### src/rtl/qspi_sram_controller.sv
// QSPI master for single-byte 1S-4S-4S reads (0xEB) and writes (0x38) to a serial SRAM.
// sck runs at clk/2; every pad-facing output comes straight from a flop.
module qspi_sram_controller #(
    parameter logic [7:0] CMD_READ        = 8'hEB,
    parameter logic [7:0] CMD_WRITE       = 8'h38,
    parameter int         WAIT_CYCLES     = 4,
    parameter int         DESELECT_CYCLES = 2
) (
    input  logic        clk,
    input  logic        rst_n,
    input  logic        req_valid,
    output logic        req_ready,
    input  logic        req_write,
    input  logic [23:0] req_addr,
    input  logic [7:0]  req_wdata,
    output logic        rsp_valid,
    output logic [7:0]  rsp_rdata,
    output logic        sck,
    output logic        ss_n,
    output logic [3:0]  sio_out,
    output logic [3:0]  sio_oe,
    input  logic [3:0]  sio_in
);

    typedef enum logic [2:0] {
        IDLE, CMD, ADDR, DUMMY, WDATA, RDATA, DESELECT
    } state_t;

    localparam logic [4:0] WR_SLOTS     = 5'd16;
    localparam logic [4:0] RD_SLOTS     = 5'(16 + WAIT_CYCLES);
    localparam logic [4:0] RDATA_FIRST  = 5'(14 + WAIT_CYCLES);
    localparam logic [4:0] RDATA_LAST   = 5'(15 + WAIT_CYCLES);
    localparam logic [3:0] DESEL_LAST   = 4'(DESELECT_CYCLES - 1);

    state_t      state_q, state_d;
    logic [4:0]  slot_q, slot_d;
    logic [3:0]  cnt_q, cnt_d;
    logic        sck_q, sck_d;
    logic        ss_n_q, ss_n_d;
    logic [3:0]  sio_out_q, sio_out_d;
    logic [3:0]  sio_oe_q, sio_oe_d;
    logic        ready_q, ready_d;
    logic        rsp_valid_q, rsp_valid_d;
    logic [7:0]  rsp_rdata_q, rsp_rdata_d;
    logic [3:0]  hi_q, hi_d;
    logic        wr_q, wr_d;
    logic [23:0] addr_q, addr_d;
    logic [7:0]  wdata_q, wdata_d;

    logic [4:0]  slot_next;
    logic [7:0]  opcode;

    function automatic logic [3:0] addr_nibble(input logic [23:0] a, input logic [4:0] n);
        case (n)
            5'd8:    addr_nibble = a[23:20];
            5'd9:    addr_nibble = a[19:16];
            5'd10:   addr_nibble = a[15:12];
            5'd11:   addr_nibble = a[11:8];
            5'd12:   addr_nibble = a[7:4];
            default: addr_nibble = a[3:0];
        endcase
    endfunction

    always_comb begin
        state_d     = state_q;
        slot_d      = slot_q;
        cnt_d       = cnt_q;
        sck_d       = sck_q;
        ss_n_d      = ss_n_q;
        sio_out_d   = sio_out_q;
        sio_oe_d    = sio_oe_q;
        ready_d     = ready_q;
        rsp_valid_d = 1'b0;
        rsp_rdata_d = rsp_rdata_q;
        hi_d        = hi_q;
        wr_d        = wr_q;
        addr_d      = addr_q;
        wdata_d     = wdata_q;
        slot_next   = slot_q + 5'd1;
        opcode      = wr_q ? CMD_WRITE : CMD_READ;

        case (state_q)
            DESELECT: begin
                sck_d     = 1'b0;
                ss_n_d    = 1'b1;
                sio_oe_d  = 4'b0000;
                sio_out_d = 4'b0000;
                if (cnt_q == DESEL_LAST) begin
                    state_d = IDLE;
                    ready_d = 1'b1;
                end else begin
                    cnt_d = cnt_q + 4'd1;
                end
            end
            IDLE: begin
                if (req_valid) begin
                    ready_d   = 1'b0;
                    wr_d      = req_write;
                    addr_d    = req_addr;
                    wdata_d   = req_wdata;
                    state_d   = CMD;
                    slot_d    = 5'd0;
                    ss_n_d    = 1'b0;
                    sck_d     = 1'b0;
                    sio_out_d = {3'b000, req_write ? CMD_WRITE[7] : CMD_READ[7]};
                    sio_oe_d  = 4'b0001;
                end
            end
            default: begin
                if (!sck_q) begin
                    sck_d = 1'b1;
                end else begin
                    // End of a high phase: sample read nibbles, then set up the next slot's low phase.
                    sck_d  = 1'b0;
                    slot_d = slot_next;
                    if (state_q == RDATA) begin
                        if (slot_q == RDATA_LAST) begin
                            rsp_valid_d = 1'b1;
                            rsp_rdata_d = {hi_q, sio_in};
                        end else begin
                            hi_d = sio_in;
                        end
                    end
                    if ((wr_q && slot_next == WR_SLOTS) || (!wr_q && slot_next == RD_SLOTS)) begin
                        state_d   = DESELECT;
                        ss_n_d    = 1'b1;
                        sio_oe_d  = 4'b0000;
                        sio_out_d = 4'b0000;
                        cnt_d     = 4'd0;
                    end else if (slot_next < 5'd8) begin
                        state_d   = CMD;
                        sio_out_d = {3'b000, opcode[~slot_next[2:0]]};
                        sio_oe_d  = 4'b0001;
                    end else if (slot_next < 5'd14) begin
                        state_d   = ADDR;
                        sio_out_d = addr_nibble(addr_q, slot_next);
                        sio_oe_d  = 4'b1111;
                    end else if (wr_q) begin
                        state_d   = WDATA;
                        sio_out_d = (slot_next == 5'd14) ? wdata_q[7:4] : wdata_q[3:0];
                        sio_oe_d  = 4'b1111;
                    end else if (slot_next < RDATA_FIRST) begin
                        state_d   = DUMMY;
                        sio_out_d = 4'b0000;
                        sio_oe_d  = 4'b0000;
                    end else begin
                        state_d   = RDATA;
                        sio_out_d = 4'b0000;
                        sio_oe_d  = 4'b0000;
                    end
                end
            end
        endcase
    end

    always_ff @(posedge clk or negedge rst_n) begin
        if (!rst_n) begin
            state_q     <= DESELECT;
            slot_q      <= 5'd0;
            cnt_q       <= 4'd0;
            sck_q       <= 1'b0;
            ss_n_q      <= 1'b1;
            sio_out_q   <= 4'b0000;
            sio_oe_q    <= 4'b0000;
            ready_q     <= 1'b0;
            rsp_valid_q <= 1'b0;
            rsp_rdata_q <= 8'h00;
        end else begin
            state_q     <= state_d;
            slot_q      <= slot_d;
            cnt_q       <= cnt_d;
            sck_q       <= sck_d;
            ss_n_q      <= ss_n_d;
            sio_out_q   <= sio_out_d;
            sio_oe_q    <= sio_oe_d;
            ready_q     <= ready_d;
            rsp_valid_q <= rsp_valid_d;
            rsp_rdata_q <= rsp_rdata_d;
        end
    end

    // Captured request fields and the high read nibble never need a reset value.
    always_ff @(posedge clk) begin
        hi_q    <= hi_d;
        wr_q    <= wr_d;
        addr_q  <= addr_d;
        wdata_q <= wdata_d;
    end

    assign req_ready = ready_q;
    assign rsp_valid = rsp_valid_q;
    assign rsp_rdata = rsp_rdata_q;
    assign sck       = sck_q;
    assign ss_n      = ss_n_q;
    assign sio_out   = sio_out_q;
    assign sio_oe    = sio_oe_q;

endmodule

### config.mk
export PLATFORM = asap7
export DESIGN_NAME = qspi_sram_controller
export DESIGN_NICKNAME = d
export VERILOG_FILES = /design/src/rtl/qspi_sram_controller.sv
export SDC_FILE = /design/constraint.sdc
export NUM_CORES = 1
export LEC_CHECK = 0
export BUFFER_PORTS_ARGS = -buffer_cell BUFx2_ASAP7_75t_R
export CORE_UTILIZATION = 55
export CORNER = TC
export CTS_CLUSTER_SIZE = 40
export DETAILED_ROUTE_END_ITERATION = 6
export PLACE_DENSITY = 0.79
export RECOVER_POWER = 50
export SLEW_MARGIN = 25
export SYNTH_ARGS = -nofsm -noshare
export SYNTH_HDL_FRONTEND = slang
export SYNTH_SLANG_ARGS = --single-unit
export TNS_END_PERCENT = 5
### constraint.sdc
# times in ps, capacitances in fF
create_clock -name clk -period 382 [get_ports clk]
set_input_delay 38.2 -clock clk [delete_from_list [all_inputs] [get_ports clk]]
set_output_delay 38.2 -clock clk [all_outputs]
set_load 5 [all_outputs]
### asap7_excerpts/config.mk
# Some lines of asap7/config.mk
# The design's config.mk overrides what is set with ?=.
export DONT_USE_CELLS          = *x1p*_ASAP7* *xp*_ASAP7*
export DONT_USE_CELLS          += SDF* ICG*
export IO_PLACER_H             ?= M4
export IO_PLACER_V             ?= M5
export PLACE_DENSITY ?= 0.60
export MIN_ROUTING_LAYER       ?= M2
export MIN_CLK_ROUTING_LAYER   ?= M4
export MAX_ROUTING_LAYER       ?= M7
### asap7_excerpts/tech.lef
# Some lines of asap7/lef/asap7_tech_1x_201209.lef
LAYER M1
  TYPE ROUTING ;
  DIRECTION VERTICAL ;
  PITCH 0.036 ;
  WIDTH 0.018 ;
END M1
LAYER M2
  TYPE ROUTING ;
  DIRECTION HORIZONTAL ;
  WIDTH 0.018 ;
  PITCH 0.045 0.036 ;
END M2
LAYER M3
  TYPE ROUTING ;
  DIRECTION VERTICAL ;
  PITCH 0.036 ;
  WIDTH 0.018 ;
END M3
LAYER M4
  TYPE ROUTING ;
  DIRECTION HORIZONTAL ;
  PITCH 0.048 ;
  WIDTH 0.024 ;
END M4
LAYER M5
  TYPE ROUTING ;
  DIRECTION VERTICAL ;
  PITCH 0.048 ;
  WIDTH 0.024 ;
END M5
LAYER M6
  TYPE ROUTING ;
  DIRECTION HORIZONTAL ;
  PITCH 0.064 ;
  WIDTH 0.032 ;
END M6
LAYER M7
  TYPE ROUTING ;
  DIRECTION VERTICAL ;
  PITCH 0.064 ;
  WIDTH 0.032 ;
  TYPE ROUTING ;
  DIRECTION VERTICAL ;
END M7
# Some lines of asap7/lef/asap7sc7p5t_28_R_1x_220121a.lef
SITE asap7sc7p5t
  CLASS CORE ;
  SIZE 0.054 BY 0.270 ;
END asap7sc7p5t
### asap7_excerpts/setRC.tcl
# Some lines of asap7/setRC.tcl
# kohm/um and fF/um, for estimates until the routed wires are extracted.
set_layer_rc -layer M2 -resistance 4.62311E-02 -capacitance 1.84542E-01
set_layer_rc -layer M3 -resistance 3.63251E-02 -capacitance 1.53955E-01
set_layer_rc -layer M4 -resistance 2.03083E-02 -capacitance 1.89434E-01
set_layer_rc -layer M5 -resistance 1.93005E-02 -capacitance 1.71593E-01
set_layer_rc -layer M6 -resistance 1.18619E-02 -capacitance 1.76146E-01
set_layer_rc -layer M7 -resistance 1.25311E-02 -capacitance 1.47030E-01
set_wire_rc -signal -resistance 3.23151E-02 -capacitance 1.73323E-01
set_wire_rc -clock -resistance 5.13971E-02 -capacitance 1.44549E-01
### asap7_excerpts/cells.lib
/* An excerpt, not the whole library; the values are those that the flow read. Cells: for some kinds
   of gate, the type with the most total area after synthesis of run 1. It also covers part of the
   worst setup path after synthesis of run 1. Delay tables are given for some arcs of that path, cut
   to the rows and columns near its slews and loads. Of an arc's conditions, only those that set its
   delay on the path are kept. All files have the units and conditions of the first. Everything else
   is left out. */
/* asap7/lib/NLDM/asap7sc7p5t_AO_RVT_TT_nldm_211120.lib.gz */
library (asap7sc7p5t_AO_RVT_TT_nldm_211120) {
  delay_model : table_lookup;
  capacitive_load_unit (1,ff);
  leakage_power_unit : "1pW";
  time_unit : "1ps";
  voltage_unit : "1V";
  input_threshold_pct_fall : 50;
  input_threshold_pct_rise : 50;
  nom_temperature : 25;
  nom_voltage : 0.7;
  output_threshold_pct_fall : 50;
  output_threshold_pct_rise : 50;
  slew_lower_threshold_pct_fall : 10;
  slew_lower_threshold_pct_rise : 10;
  slew_upper_threshold_pct_fall : 90;
  slew_upper_threshold_pct_rise : 90;
  operating_conditions (PVT_0P7V_25C) {
    process : 1;
    temperature : 25;
    voltage : 0.7;
  }
  cell (AO21x1_ASAP7_75t_R) {
    area : 0.08748;
    leakage_power () {
      value : 121.333;
    }
    pin (Y) {
      direction : output;
      function : "(A1 * A2) + (B)";
      max_capacitance : 46.08;
    }
    pin (A1) {
      direction : input;
      capacitance : 0.556025;
    }
    pin (A2) {
      direction : input;
      capacitance : 0.57002;
    }
    pin (B) {
      direction : input;
      capacitance : 0.570737;
    }
  }
}
/* asap7/lib/NLDM/asap7sc7p5t_INVBUF_RVT_TT_nldm_220122.lib.gz */
library (asap7sc7p5t_INVBUF_RVT_TT_nldm_211120) {
  lu_table_template (delay_template_7x7_x1) {
    variable_1 : input_net_transition;
    variable_2 : total_output_net_capacitance;
  }
  cell (INVx1_ASAP7_75t_R) {
    area : 0.04374;
    pin (Y) {
      direction : output;
      function : "!A";
      max_capacitance : 46.08;
      timing () {
        related_pin : "A";
        timing_sense : negative_unate;
        timing_type : combinational;
        cell_fall (delay_template_7x7_x1) {
          index_1 ("40, 80");
          index_2 ("2.88, 5.76");
          values ( \
            "24.5832, 35.049", \
            "33.1966, 47.1425" \
          );
        }
      }
    }
    pin (A) {
      direction : input;
      capacitance : 0.619928;
    }
  }
}
/* asap7/lib/NLDM/asap7sc7p5t_OA_RVT_TT_nldm_211120.lib.gz */
library (asap7sc7p5t_OA_RVT_TT_nldm_211120) {
  lu_table_template (delay_template_7x7_x1) {
    variable_1 : input_net_transition;
    variable_2 : total_output_net_capacitance;
  }
  cell (OA222x2_ASAP7_75t_R) {
    area : 0.17496;
    pin (Y) {
      direction : output;
      function : "(A1 * B1 * C1) + (A1 * B1 * C2) + (A1 * B2 * C1) + (A1 * B2 * C2) + (A2 * B1 * C1) + (A2 * B1 * C2) + (A2 * B2 * C1) + (A2 * B2 * C2)";
      max_capacitance : 92.16;
      timing () {
        related_pin : "C1";
        timing_sense : positive_unate;
        timing_type : combinational;
        when : "(A1 * A2 * !B1 * B2 * !C2)";
        cell_fall (delay_template_7x7_x1) {
          index_1 ("20, 40, 80");
          index_2 ("1.44, 2.88");
          values ( \
            "36.1426, 40.0739", \
            "42.9467, 46.8493", \
            "54.2434, 58.3379" \
          );
        }
      }
    }
    pin (A1) {
      direction : input;
      capacitance : 0.589071;
    }
    pin (A2) {
      direction : input;
      capacitance : 0.54543;
    }
    pin (B1) {
      direction : input;
      capacitance : 0.544597;
    }
    pin (B2) {
      direction : input;
      capacitance : 0.498912;
    }
    pin (C1) {
      direction : input;
      capacitance : 0.548482;
    }
    pin (C2) {
      direction : input;
      capacitance : 0.515187;
    }
  }
}
/* asap7/lib/NLDM/asap7sc7p5t_SEQ_RVT_TT_nldm_220123.lib */
library (asap7sc7p5t_SEQ_RVT_TT_nldm_220123) {
  cell (DFFASRHQNx1_ASAP7_75t_R) {
    area : 0.37908;
    leakage_power () {
      value : 288.555;
    }
    pin (QN) {
      direction : output;
      function : "IQN";
      max_capacitance : 46.08;
    }
    pin (CLK) {
      direction : input;
      capacitance : 0.462899;
    }
    pin (D) {
      direction : input;
      capacitance : 0.561679;
    }
    pin (RESETN) {
      direction : input;
      capacitance : 0.73979;
    }
    pin (SETN) {
      direction : input;
      capacitance : 1.07945;
    }
    ff (IQN,IQNN) {
      clear : "!SETN";
      clocked_on : "CLK";
      next_state : "!D";
      preset : "!RESETN";
    }
  }
}
/* asap7/lib/NLDM/asap7sc7p5t_SIMPLE_RVT_TT_nldm_211120.lib.gz */
library (asap7sc7p5t_SIMPLE_RVT_TT_nldm_211120) {
  lu_table_template (delay_template_7x7_x1) {
    variable_1 : input_net_transition;
    variable_2 : total_output_net_capacitance;
  }
  cell (NAND3x1_ASAP7_75t_R) {
    area : 0.16038;
    pin (Y) {
      direction : output;
      function : "(!A) + (!B) + (!C)";
      max_capacitance : 46.08;
      timing () {
        related_pin : "B";
        timing_sense : negative_unate;
        timing_type : combinational;
        cell_rise (delay_template_7x7_x1) {
          index_1 ("10, 20");
          index_2 ("0.72, 1.44");
          values ( \
            "13.9522, 16.9927", \
            "17.5412, 20.597" \
          );
        }
      }
    }
    pin (A) {
      direction : input;
      capacitance : 1.29358;
    }
    pin (B) {
      direction : input;
      capacitance : 1.26033;
    }
    pin (C) {
      direction : input;
      capacitance : 1.208;
    }
  }
  cell (NOR2x1_ASAP7_75t_R) {
    area : 0.08748;
    leakage_power () {
      value : 82.0628;
    }
    pin (Y) {
      direction : output;
      function : "(!A * !B)";
      max_capacitance : 46.08;
    }
    pin (A) {
      direction : input;
      capacitance : 1.00136;
    }
    pin (B) {
      direction : input;
      capacitance : 1.01718;
    }
  }
  cell (OR3x1_ASAP7_75t_R) {
    area : 0.08748;
    pin (Y) {
      direction : output;
      function : "(A) + (B) + (C)";
      max_capacitance : 46.08;
      timing () {
        related_pin : "C";
        timing_sense : positive_unate;
        timing_type : combinational;
        cell_fall (delay_template_7x7_x1) {
          index_1 ("10, 20");
          index_2 ("0.72, 1.44, 2.88");
          values ( \
            "29.074, 32.6708, 38.621", \
            "31.1625, 34.7543, 40.6799" \
          );
        }
      }
    }
    pin (A) {
      direction : input;
      capacitance : 0.591509;
    }
    pin (B) {
      direction : input;
      capacitance : 0.553062;
    }
    pin (C) {
      direction : input;
      capacitance : 0.553348;
    }
  }
}
Use of the excerpt's cells after synthesis of run 1

Cells by type:

| cell                          | count | area (um^2) |
|---|---|---|
| DFFASRHQNx1                   | 30    | 11.372 |
| AO21x1                        | 66    | 5.774 |
| NOR2x1                        | 49    | 4.287 |
| INVx1                         | 31    | 1.356 |
| OR3x1                         | 12    | 1.050 |
| OA222x2                       | 3     | 0.525 |
| NAND3x1                       | 2     | 0.321 |
| types not in the excerpt (33) | 176   | 25.209 |
| all cells                     | 369   | 49.893 |

Cell delays on the worst setup path before layout of run 1

Ideal clock, no wire load.

Kind: register -> register
Launch clock arrival: 0.0 ps

Arc by arc:

| cell        | pins      | edge in and out | slew at the input (ps) | fanout | output load (fF) | cell delay (ps) | arrival at the output (ps) |
|---|---|---|---|---|---|---|---|
| DFFASRHQNx1 | CLK to QN | rise to rise    | 0.0                    | 6      | 4.13             | 69.4            | 69.4 |
| INVx1       | A to Y    | rise to fall    | 49.7                   | 9      | 4.72             | 33.9            | 103.3 |
| OR5x1       | C to Y    | fall to fall    | 41.0                   | 4      | 2.21             | 58.6            | 161.9 |
| OA222x2     | C1 to Y   | fall to fall    | 26.9                   | 1      | 0.39             | 35.6            | 197.6 |
| OA211x2     | B to Y    | fall to fall    | 10.1                   | 1      | 0.55             | 34.4            | 231.9 |
| OR3x1       | C to Y    | fall to fall    | 12.5                   | 1      | 1.21             | 32.0            | 264.0 |
| NAND3x1     | B to Y    | fall to rise    | 15.3                   | 1      | 0.56             | 15.2            | 279.2 |

Data arrival time: 279.2 ps
Required time: 354.5 ps
Slack: 75.3 ps

==> out/results.tsv, run 1 <==
metric	value	unit
status	finished, final reports clean	
core_area	86.8	um^2
synth_ff_type	DFFHQNx1	
p_sw	0.347	mW
p_clk_frac	0.165	
worst_setup_path_start_kind	flip-flop	
min_period_over_period	0.899	
yosysWarnings	1	
power_density	14900	nW/um^2
drv_slew	0	
power.internal	0.573	mW
insertion_delay	65	ps
first_global_vias	3382	
initial_utilization	0.575	
p_sw_frac	0.377	
tightest_slew	145	ps
wl_m3	463	um
drtIter0Drc	79	
vias	3639	
worstSetupEndpointType	flip-flop	
place_congestion	0.551	
postSynthCellCount	369	
cts.clk_slew.worst_paths	42	ps
die-area	133	um^2
drt-vias-per-instance	6.31	
p_comb_frac	0.417	
die_x	11.5	um
diodes	0	
boundaryPins	60	
root_buffer	BUFx2	
synth_cell_type_count	40	
cts_resized	0	
post-cts-setup-buffers	0	
crit_fanout	8	
synth-compound-area-share	0.237	
numCtsBuffers	9	
final_nets	544	
synth-xor-area-share	0.00321	
ir_drop	5.38	mV
synth_comb_area_leader	compound AO/OA/AOI/OAI gates	
hold_viol	0	
setup_tns	0	ps
pwr-share-seq	0.418	
grt_pass1_wl	1500	um
wl_m2	350	um
rows	34	
die_h	11.5	um
clock-sinks	67	
min_period	344	ps
hp-class	input port to asynchronous set/reset pin	
nFillCells	456	
yosys.area_share.simple	0.234	
finalPower	0.920	mW
syn_to_final_growth	23.5	%
synth_fa_ha_area_frac	0	
avgSynthCellArea	0.135	um^2
grt_max_degree	39	
clock.fmax	2910	MHz
finalWirelength	931	um
wire_per_inst	1.61	um
async_flop_share	0.448	
finalClockSkew	6.79	ps
ys_seq_area_frac	0.444	
arrival	389	ps
critical_path_class	flip-flop to flip-flop	
dpl.hpwl	661	um
drc	0	
clk_path_buf_depth	2	
route.antenna.remaining_nets	0	
cap_violations	0	
leakage	48.9	nW
rsz0062_at_grt	no	
wl_m4	82	um
grt_overflow	0	
postCtsHoldBufs	38	
grt_usage	0.0856	
finalSetupViolCount	0	
port_buffers	59	
htreeDepth	3	
slew_headroom	0.547	
cts_tree	built	
synthesis.area	49.9	um^2
drt-pass1-iter-count	5	
drive_above_1_share	0.360	
required	427	ps
ys_seq_elements	67	
critical path, stage by stage, from the launching register on:
cell and delay [ps]:
DFFASRHQNx1 88, INVx1 49, OAI22x1 22, AO22x2 43, OR4x1 63, OR3x1 40
NAND3x1 16
layer usage:
metal	vias up	share of wire	global-route usage
M7	-	0	0
M6	0	0	0
M5	0	0.035	0.0328
M4	35	0.088	0.0296
M3	163	0.50	0.171
M2	1936	0.38	0.186
M1	1505	-	-
cell usage after synthesis (all sizes together) (4+ instances only):
library cell,number,area share
DFFASRHQN,30,0.23
NOR2,49,0.086
AND2,12,0.021
INV,34,0.032
OR3,12,0.021
AOI21,4,0.0094
OA211,6,0.014
AO21,66,0.12
DFFHQN,37,0.22
AND3,6,0.011
NAND2,20,0.036
AND4,5,0.010
OAI21,7,0.016
OR2,5,0.0088
BUF,25,0.050
OR5,5,0.012
OR4,8,0.016
OA21,14,0.029
layout by cell type, fill, tap and decap left out, types with 3 or more instances in the layout:
cell type | synthesis | routed
AO21x1 | 66 | 66
OAI22x1 | 3 | 3
AOI21x1 | 4 | 4
BUFx3 | 4 | 8
OA222x2 | 3 | 3
DFFHQNx1 | 37 | 37
OA211x2 | 6 | 6
OR4x1 | 8 | 8
OAI21x1 | 7 | 7
AND4x1 | 5 | 5
AND2x2 | 12 | 12
OA21x2 | 14 | 14
TIEHIx1 | 1 | 30
NOR2x1 | 49 | 49
BUFx2 | 14 | 120
DFFASRHQNx1 | 30 | 30
AO32x1 | 3 | 3
OR3x1 | 12 | 12
INVx1 | 31 | 32
AND3x1 | 6 | 6
OR2x2 | 5 | 5
OR5x1 | 5 | 5
NAND2x1 | 19 | 19
logic make-up (layout without fill, tap and decap cells):
family / Yosys count / after routing
simple gates: 126 / 126
other cells: 1 / 30
compound gates: 115 / 115
flops: 67 / 67
xor+xnor: 1 / 1
buf+inv: 59 / 170
layout make-up:
| class | instances | area (um^2) | area share |
|---|---|---|---|
| repair buffers | 120 | 9.00 | 0.146 |
| flip-flops and latches | 67 | 22.2 | 0.360 |
| tie cells | 30 | 1.31 | 0.0213 |
| multi-input cells | 242 | 23.6 | 0.384 |
| clock inverters | 5 | 0.685 | 0.0111 |
| clock buffers | 11 | 1.30 | 0.0211 |
| inverters | 34 | 1.53 | 0.0249 |
| well taps | 68 | 1.98 | 0.0322 |
worst paths after layout:
path,start,to,slack (ps),depth (start not counted)
max in group asynchronous,rst_n,state_q[2],301,2
setup / recovery,sck,sio_out[3],38,6
setup reg to reg,sck,sio_out[3],38,6
hold / removal,rst_n,rsp_rdata[1],2,2
min in group clk,req_addr[11],addr_q[11],4,3
hold reg to reg,ss_n,ss_n,53,1
power by group through the flow:
stage	logic, mW	registers (mW)	clock network, mW
final	0.384	0.385	0.152
after global placement	0.368	0.394	0
after global routing	0.402	0.390	0.159
after floorplan	0.362	0.367	0
after detailed placement	0.372	0.394	0
after CTS	0.381	0.386	0.153
registers in the layout (all words and copies together) (netlist names):
| register | cells |
|---|---|
| addr_q | 24 |
| sck | 1 |
| rsp_rdata | 8 |
| state_q | 3 |
| rsp_valid | 1 |
| req_ready | 1 |
| ss_n | 1 |
| slot_q | 5 |
| cnt_q | 4 |
| wdata_q | 8 |
| hi_q | 4 |
| sio_out | 4 |
| sio_oe | 2 |
| wr_q | 1 |
per-stage QoR:
stage / util / instance area [um^2] / setup WS, ps / cells / hold WS (ps)
after CTS: 0.699 / 60.6 / 44.9 / 563 / 0.382
after global routing: 0.710 / 61.6 / 29.7 / 577 / 0.0218
after global placement: 0.644 / 55.9 / 50.0 / 509 / 56.3
after floorplan: - / 51.2 / 75.3 / 398 / 11.5
final: 0.710 / 61.6 / 38.5 / 577 / 1.99
after detailed placement: 0.644 / 55.9 / 45.0 / 509 / 56.7
(Power assumes the default switching activity.)
==> run 2: changes to the inputs <==
==> constraint.sdc (replaced) <==
# times in ps, capacitances in fF
create_clock -name clk -period 382 [get_ports clk]
set_input_delay 76.4 -clock clk [delete_from_list [all_inputs] [get_ports clk]]
set_output_delay 76.4 -clock clk [all_outputs]
set_load 5 [all_outputs]
==> out/results.tsv, run 2 (synthesis gave the netlist of run 1 again) <==
metric	value	unit	change
final_nets	492		-9.6%
postCtsHoldBufs	0		-100%
drc	0		unchanged
leakage	45.5	nW	-7.1%
crit_fanout	11		+3
rr_worst_depth	6		unchanged
drt-vias-per-instance	6.42		+1.8%
min_path_cells	2		
finalWirelength	881	um	-5.4%
die_h	11.5	um	unchanged
status	finished, final reports clean		
post-cts-setup-buffers	0		unchanged
clock-sinks	67		unchanged
worstSetupEndpointType	flip-flop		
grt_usage	0.0826		-0.00307
rows	34		unchanged
drtIter0Drc	86		+8.9%
cap_violations	0		unchanged
syn_to_final_growth	16.0	%	
worst_setup_path_start_kind	flip-flop		
die_x	11.5	um	unchanged
finalClockSkew	6.72	ps	-0.0679 ps
tightest_slew	144	ps	-1.33 ps
route.antenna.remaining_nets	0		unchanged
placed_cell_area	55.9	um^2	unchanged
port_buffers	59		unchanged
first_global_vias	3191		-5.6%
vias	3371		-7.4%
p_comb_frac	0.410		-0.007
largest_reg_flops	24		unchanged
insertion_delay	65	ps	about the same
regMostFlops	addr_q		
p_sw	0.345	mW	-0.58%
pwr-share-seq	0.423		+0.005
cts.clk_slew.worst_paths	42	ps	about the same
die-area	133	um^2	unchanged
clk_path_buf_depth	2		unchanged
final_common_cell	BUFx2		
arrival	385	ps	-4 ps
finalPower	0.912	mW	-0.90%
critical_path_class	flip-flop to flip-flop		
rsz0062_at_grt	no		
power.internal	0.567	mW	-1.1%
drive_above_1_share	0.289		-0.0707
cts_tree	built		
place_congestion	0.551		unchanged
root_buffer	BUFx2		
htreeDepth	3		unchanged
p_sw_frac	0.378		+0.00121
setup_tns	0	ps	unchanged
boundaryPins	60		unchanged
drv_slew	0		unchanged
clock.fmax	2950	MHz	+1.3%
min_period_over_period	0.888		-0.0111
p_clk_frac	0.167		+0.002
slew_headroom	0.551		+0.00415
grt_max_degree	39		unchanged
finalSetupViolCount	0		unchanged
numCtsBuffers	9		unchanged
initial_utilization	0.575		unchanged
place_ws	45.0	ps	unchanged
core_area	86.8	um^2	unchanged
ir_drop	5.39	mV	+0.15%
fin_ws	42.7	ps	+4.26 ps
grt_overflow	0		unchanged
postLayoutCellArea	57.9	um^2	-6.1%
wire_per_inst	1.68	um	+4.0%
power_density	15800	nW/um^2	+5.5%
layout_common_cells	68 x BUFx2, 66 x AO21x1, 49 x NOR2x1, 37 x DFFHQNx1, 31 x INVx1		
min_period	339	ps	-4.26 ps
drt-pass1-iter-count	4		-1
hold_viol	0		unchanged
dpl.hpwl	661	um	unchanged
grt_pass1_wl	1440	um	-4.3%
diodes	0		unchanged
required	427	ps	about the same
hp-class	input port to flip-flop		
nFillCells	487		+6.8%
cts_resized	0		unchanged
-- run 2: final timing paths --
kind,slack (ps),from,endpoint
max,43,state_q[1],sio_out[1]
min,23,sio_in[1],rsp_rdata[1]
max reg2reg,43,state_q[1],sio_out[1]
min reg2reg,53,ss_n,ss_n
max in group asynchronous,281,rst_n,state_q[2]
min in group asynchronous,25,rst_n,rsp_valid
-- run 2: area by class of cell --
| class | instances | area (um^2) | share of cell area |
|---|---|---|---|
| timing repair buffer | 68 | 5.21 | 0.0900 |
| clock inverter | 5 | 0.685 | 0.0118 |
| tie | 30 | 1.31 | 0.0227 |
| clock buffer | 11 | 1.30 | 0.0224 |
| inverter | 34 | 1.57 | 0.0272 |
| multi-input combinational | 242 | 23.6 | 0.409 |
| sequential | 67 | 22.2 | 0.383 |
| tap | 68 | 1.98 | 0.0343 |
-- run 2: critical path: stages (launching register included) --
cell and delay, ps:
DFFASRHQNx1 104, NAND2x2 37, OAI22x1 15, AO22x2 43
OR4x1 63, OR3x1 40, NAND3x1 16
-- run 2: layer usage --
metal  GRT usage  wire length, um  vias up
M4        0.0308               86       32
M6             0                0        0
M1             -                -     1401
M3         0.161              427      169
M7             0                0        -
M2         0.182              334     1769
M5        0.0328               33        0
-- run 2: per-stage QoR --
step / util / hold slack [ps] / instances
2_1_floorplan: - / 49.7 / 398
3_3_place_gp: 0.644 / 56.3 / 509
3_5_place_dp: 0.644 / 56.7 / 509
4_1_cts: 0.667 / 21.7 / 525
5_1_grt: 0.667 / 18.4 / 525
6_report: 0.667 / 22.9 / 525
-- run 2: power by group through the flow --
stage / combinational (mW) / clock, mW / sequential (mW)
final: 0.374 / 0.152 / 0.386
after global routing: 0.392 / 0.159 / 0.391
after CTS: 0.374 / 0.153 / 0.386
after detailed placement: 0.372 / 0 / 0.394
after global placement: 0.368 / 0 / 0.394
after floorplan: 0.362 / 0 / 0.367
==> run 3: changes to the inputs <==
--- a/config.mk
+++ b/config.mk
@@ -6,11 +6,11 @@
 export NUM_CORES = 1
 export LEC_CHECK = 0
 export BUFFER_PORTS_ARGS = -buffer_cell BUFx2_ASAP7_75t_R
-export CORE_UTILIZATION = 55
+export CORE_UTILIZATION = 54
 export CORNER = TC
 export CTS_CLUSTER_SIZE = 40
 export DETAILED_ROUTE_END_ITERATION = 6
-export PLACE_DENSITY = 0.79
+export PLACE_DENSITY = 0.78
 export RECOVER_POWER = 50
 export SLEW_MARGIN = 25
 export SYNTH_ARGS = -nofsm -noshare
==> out/results.tsv, run 3 (synthesis gave the netlist of run 1 again) <==
metric	value	unit	change
worst_setup_path_start_kind	flip-flop		
nFillCells	505		+3.7%
finalSetupViolCount	0		unchanged
grt_pass1_wl	1500	um	+4.2%
critical_path_class	flip-flop to flip-flop		
min_path_cells	2		unchanged
clock-sinks	67		unchanged
largest_reg_flops	24		unchanged
hold_viol	0		unchanged
place_ws	52.9	ps	+7.93 ps
worstSetupEndpointType	flip-flop		
wl_m4	78	um	-9.3%
required	426	ps	-2 ps
cts.clk_slew.worst_paths	37	ps	-5 ps
arrival	376	ps	-8 ps
drc	0		unchanged
core_area	90.3	um^2	+4.1%
power_density	15700	nW/um^2	-0.28%
boundaryPins	60		unchanged
drv_slew	0		unchanged
final_common_cell	BUFx2		
r2r_setup_slack	49	ps	+7 ps
final_cells	528		+0.57%
post-cts-setup-buffers	0		unchanged
root_buffer	BUFx2		
postCtsHoldBufs	0		unchanged
place_inst	512		+0.59%
drtIter0Drc	106		+23%
initial_utilization	0.552		-0.0227
status	finished, final reports clean		
grt_usage	0.0831		+0.000502
die_x	11.6	um	+0.76%
route.antenna.remaining_nets	0		unchanged
drive_above_1_share	0.290		+0.00155
drt-vias-per-instance	6.62		+3.0%
finalClockSkew	6.50	ps	-0.224 ps
layout_common_cells	70 x BUFx2, 66 x AO21x1, 49 x NOR2x1, 37 x DFFHQNx1, 31 x INVx1		
htreeDepth	3		unchanged
place_congestion	0.559		+1.4%
cap_violations	0		unchanged
rsz0062_at_grt	no		
vias	3493		+3.6%
syn_to_final_growth	16.1	%	
drt-pass1-iter-count	4		unchanged
ir_drop	3.86	mV	-28%
setup_tns	0	ps	unchanged
insertion_delay	64	ps	about the same
cts_tree	built		
regMostFlops	addr_q		
rr_worst_depth	6		unchanged
cts_resized	0		unchanged
tightest_slew	140	ps	-4.22 ps
dpl.hpwl	665	um	+0.62%
final_util	0.641		-0.0257
min_period_over_period	0.871		-0.0175
slew_headroom	0.564		+0.0132
grt_max_degree	51		+31%
clock.fmax	3010	MHz	+2.0%
wire_per_inst	1.67	um	-0.57%
numCtsBuffers	9		unchanged
finalWirelength	881	um	unchanged
grt_overflow	0		unchanged
crit_fanout	14		+3
first_global_vias	3313		+3.8%
diodes	0		unchanged
final_nets	493		+0.20%
clk_path_buf_depth	2		unchanged
fin_ws	49.4	ps	+6.70 ps
hp-class	input port to flip-flop		
rows	35		+2.9%
wl_m3	441	um	+3.3%
die-area	135	um^2	+1.5%
min_period	333	ps	-6.70 ps
wl_m2	332	um	-0.60%
port_buffers	59		unchanged
leakage	45.3	nW	-0.30%
die_h	11.6	um	+0.76%
-- run 3: per-stage QoR --
| stage | hold slack, ps | power, mW | instance area, um^2 |
|---|---|---|---|
| 4_1_cts | 25.4 | 0.912 | 57.9 |
| 6_report | 26.6 | 0.910 | 57.9 |
| 2_1_floorplan | 49.7 | 0.729 | 51.2 |
| 3_5_place_dp | 57.7 | 0.766 | 56.0 |
| 3_3_place_gp | 56.7 | 0.764 | 56.0 |
| 5_1_grt | 19.6 | 0.942 | 57.9 |
-- run 3: critical path, cell delays in order, from the launching register on --
cell	delay [ps]
DFFASRHQNx1	106
OR2x2	44
OR4x1	49
OA21x2	29
OA211x2	36
OR3x1	32
NAND3x1	16
-- run 3: worst paths after layout --
path,startpoint,to
setup / recovery,slot_q[1],sio_out[1]
hold / removal,req_wdata[3],wdata_q[3]
setup reg to reg,slot_q[1],sio_out[1]
hold reg to reg,ss_n,ss_n
max in group asynchronous,rst_n,state_q[2]
min in group asynchronous,rst_n,cnt_q[3]
-- run 3: cell type report --
class / count / area (um^2) / area share
multi-input combinational: 242 / 23.6 / 0.408
sequential: 67 / 22.2 / 0.383
timing repair buffer: 69 / 5.21 / 0.0899
tap: 70 / 2.04 / 0.0352
inverter: 34 / 1.57 / 0.0272
clock buffer: 12 / 1.44 / 0.0249
tie: 30 / 1.31 / 0.0227
clock inverter: 4 / 0.539 / 0.00932
-- run 3: per-layer routing --
metal	vias up	track usage	share of wire
M7	-	0	0
M6	0	0	0
M5	0	0.0230	0.032
M4	35	0.0355	0.089
M3	190	0.161	0.50
M2	1865	0.188	0.38
M1	1403	-	-
-- run 3: report_power, final --
group	internal [mW]	total [mW]	switching, mW
clock network	0.0720	0.150	0.0783
registers	0.312	0.385	0.0723
logic	0.186	0.376	0.189
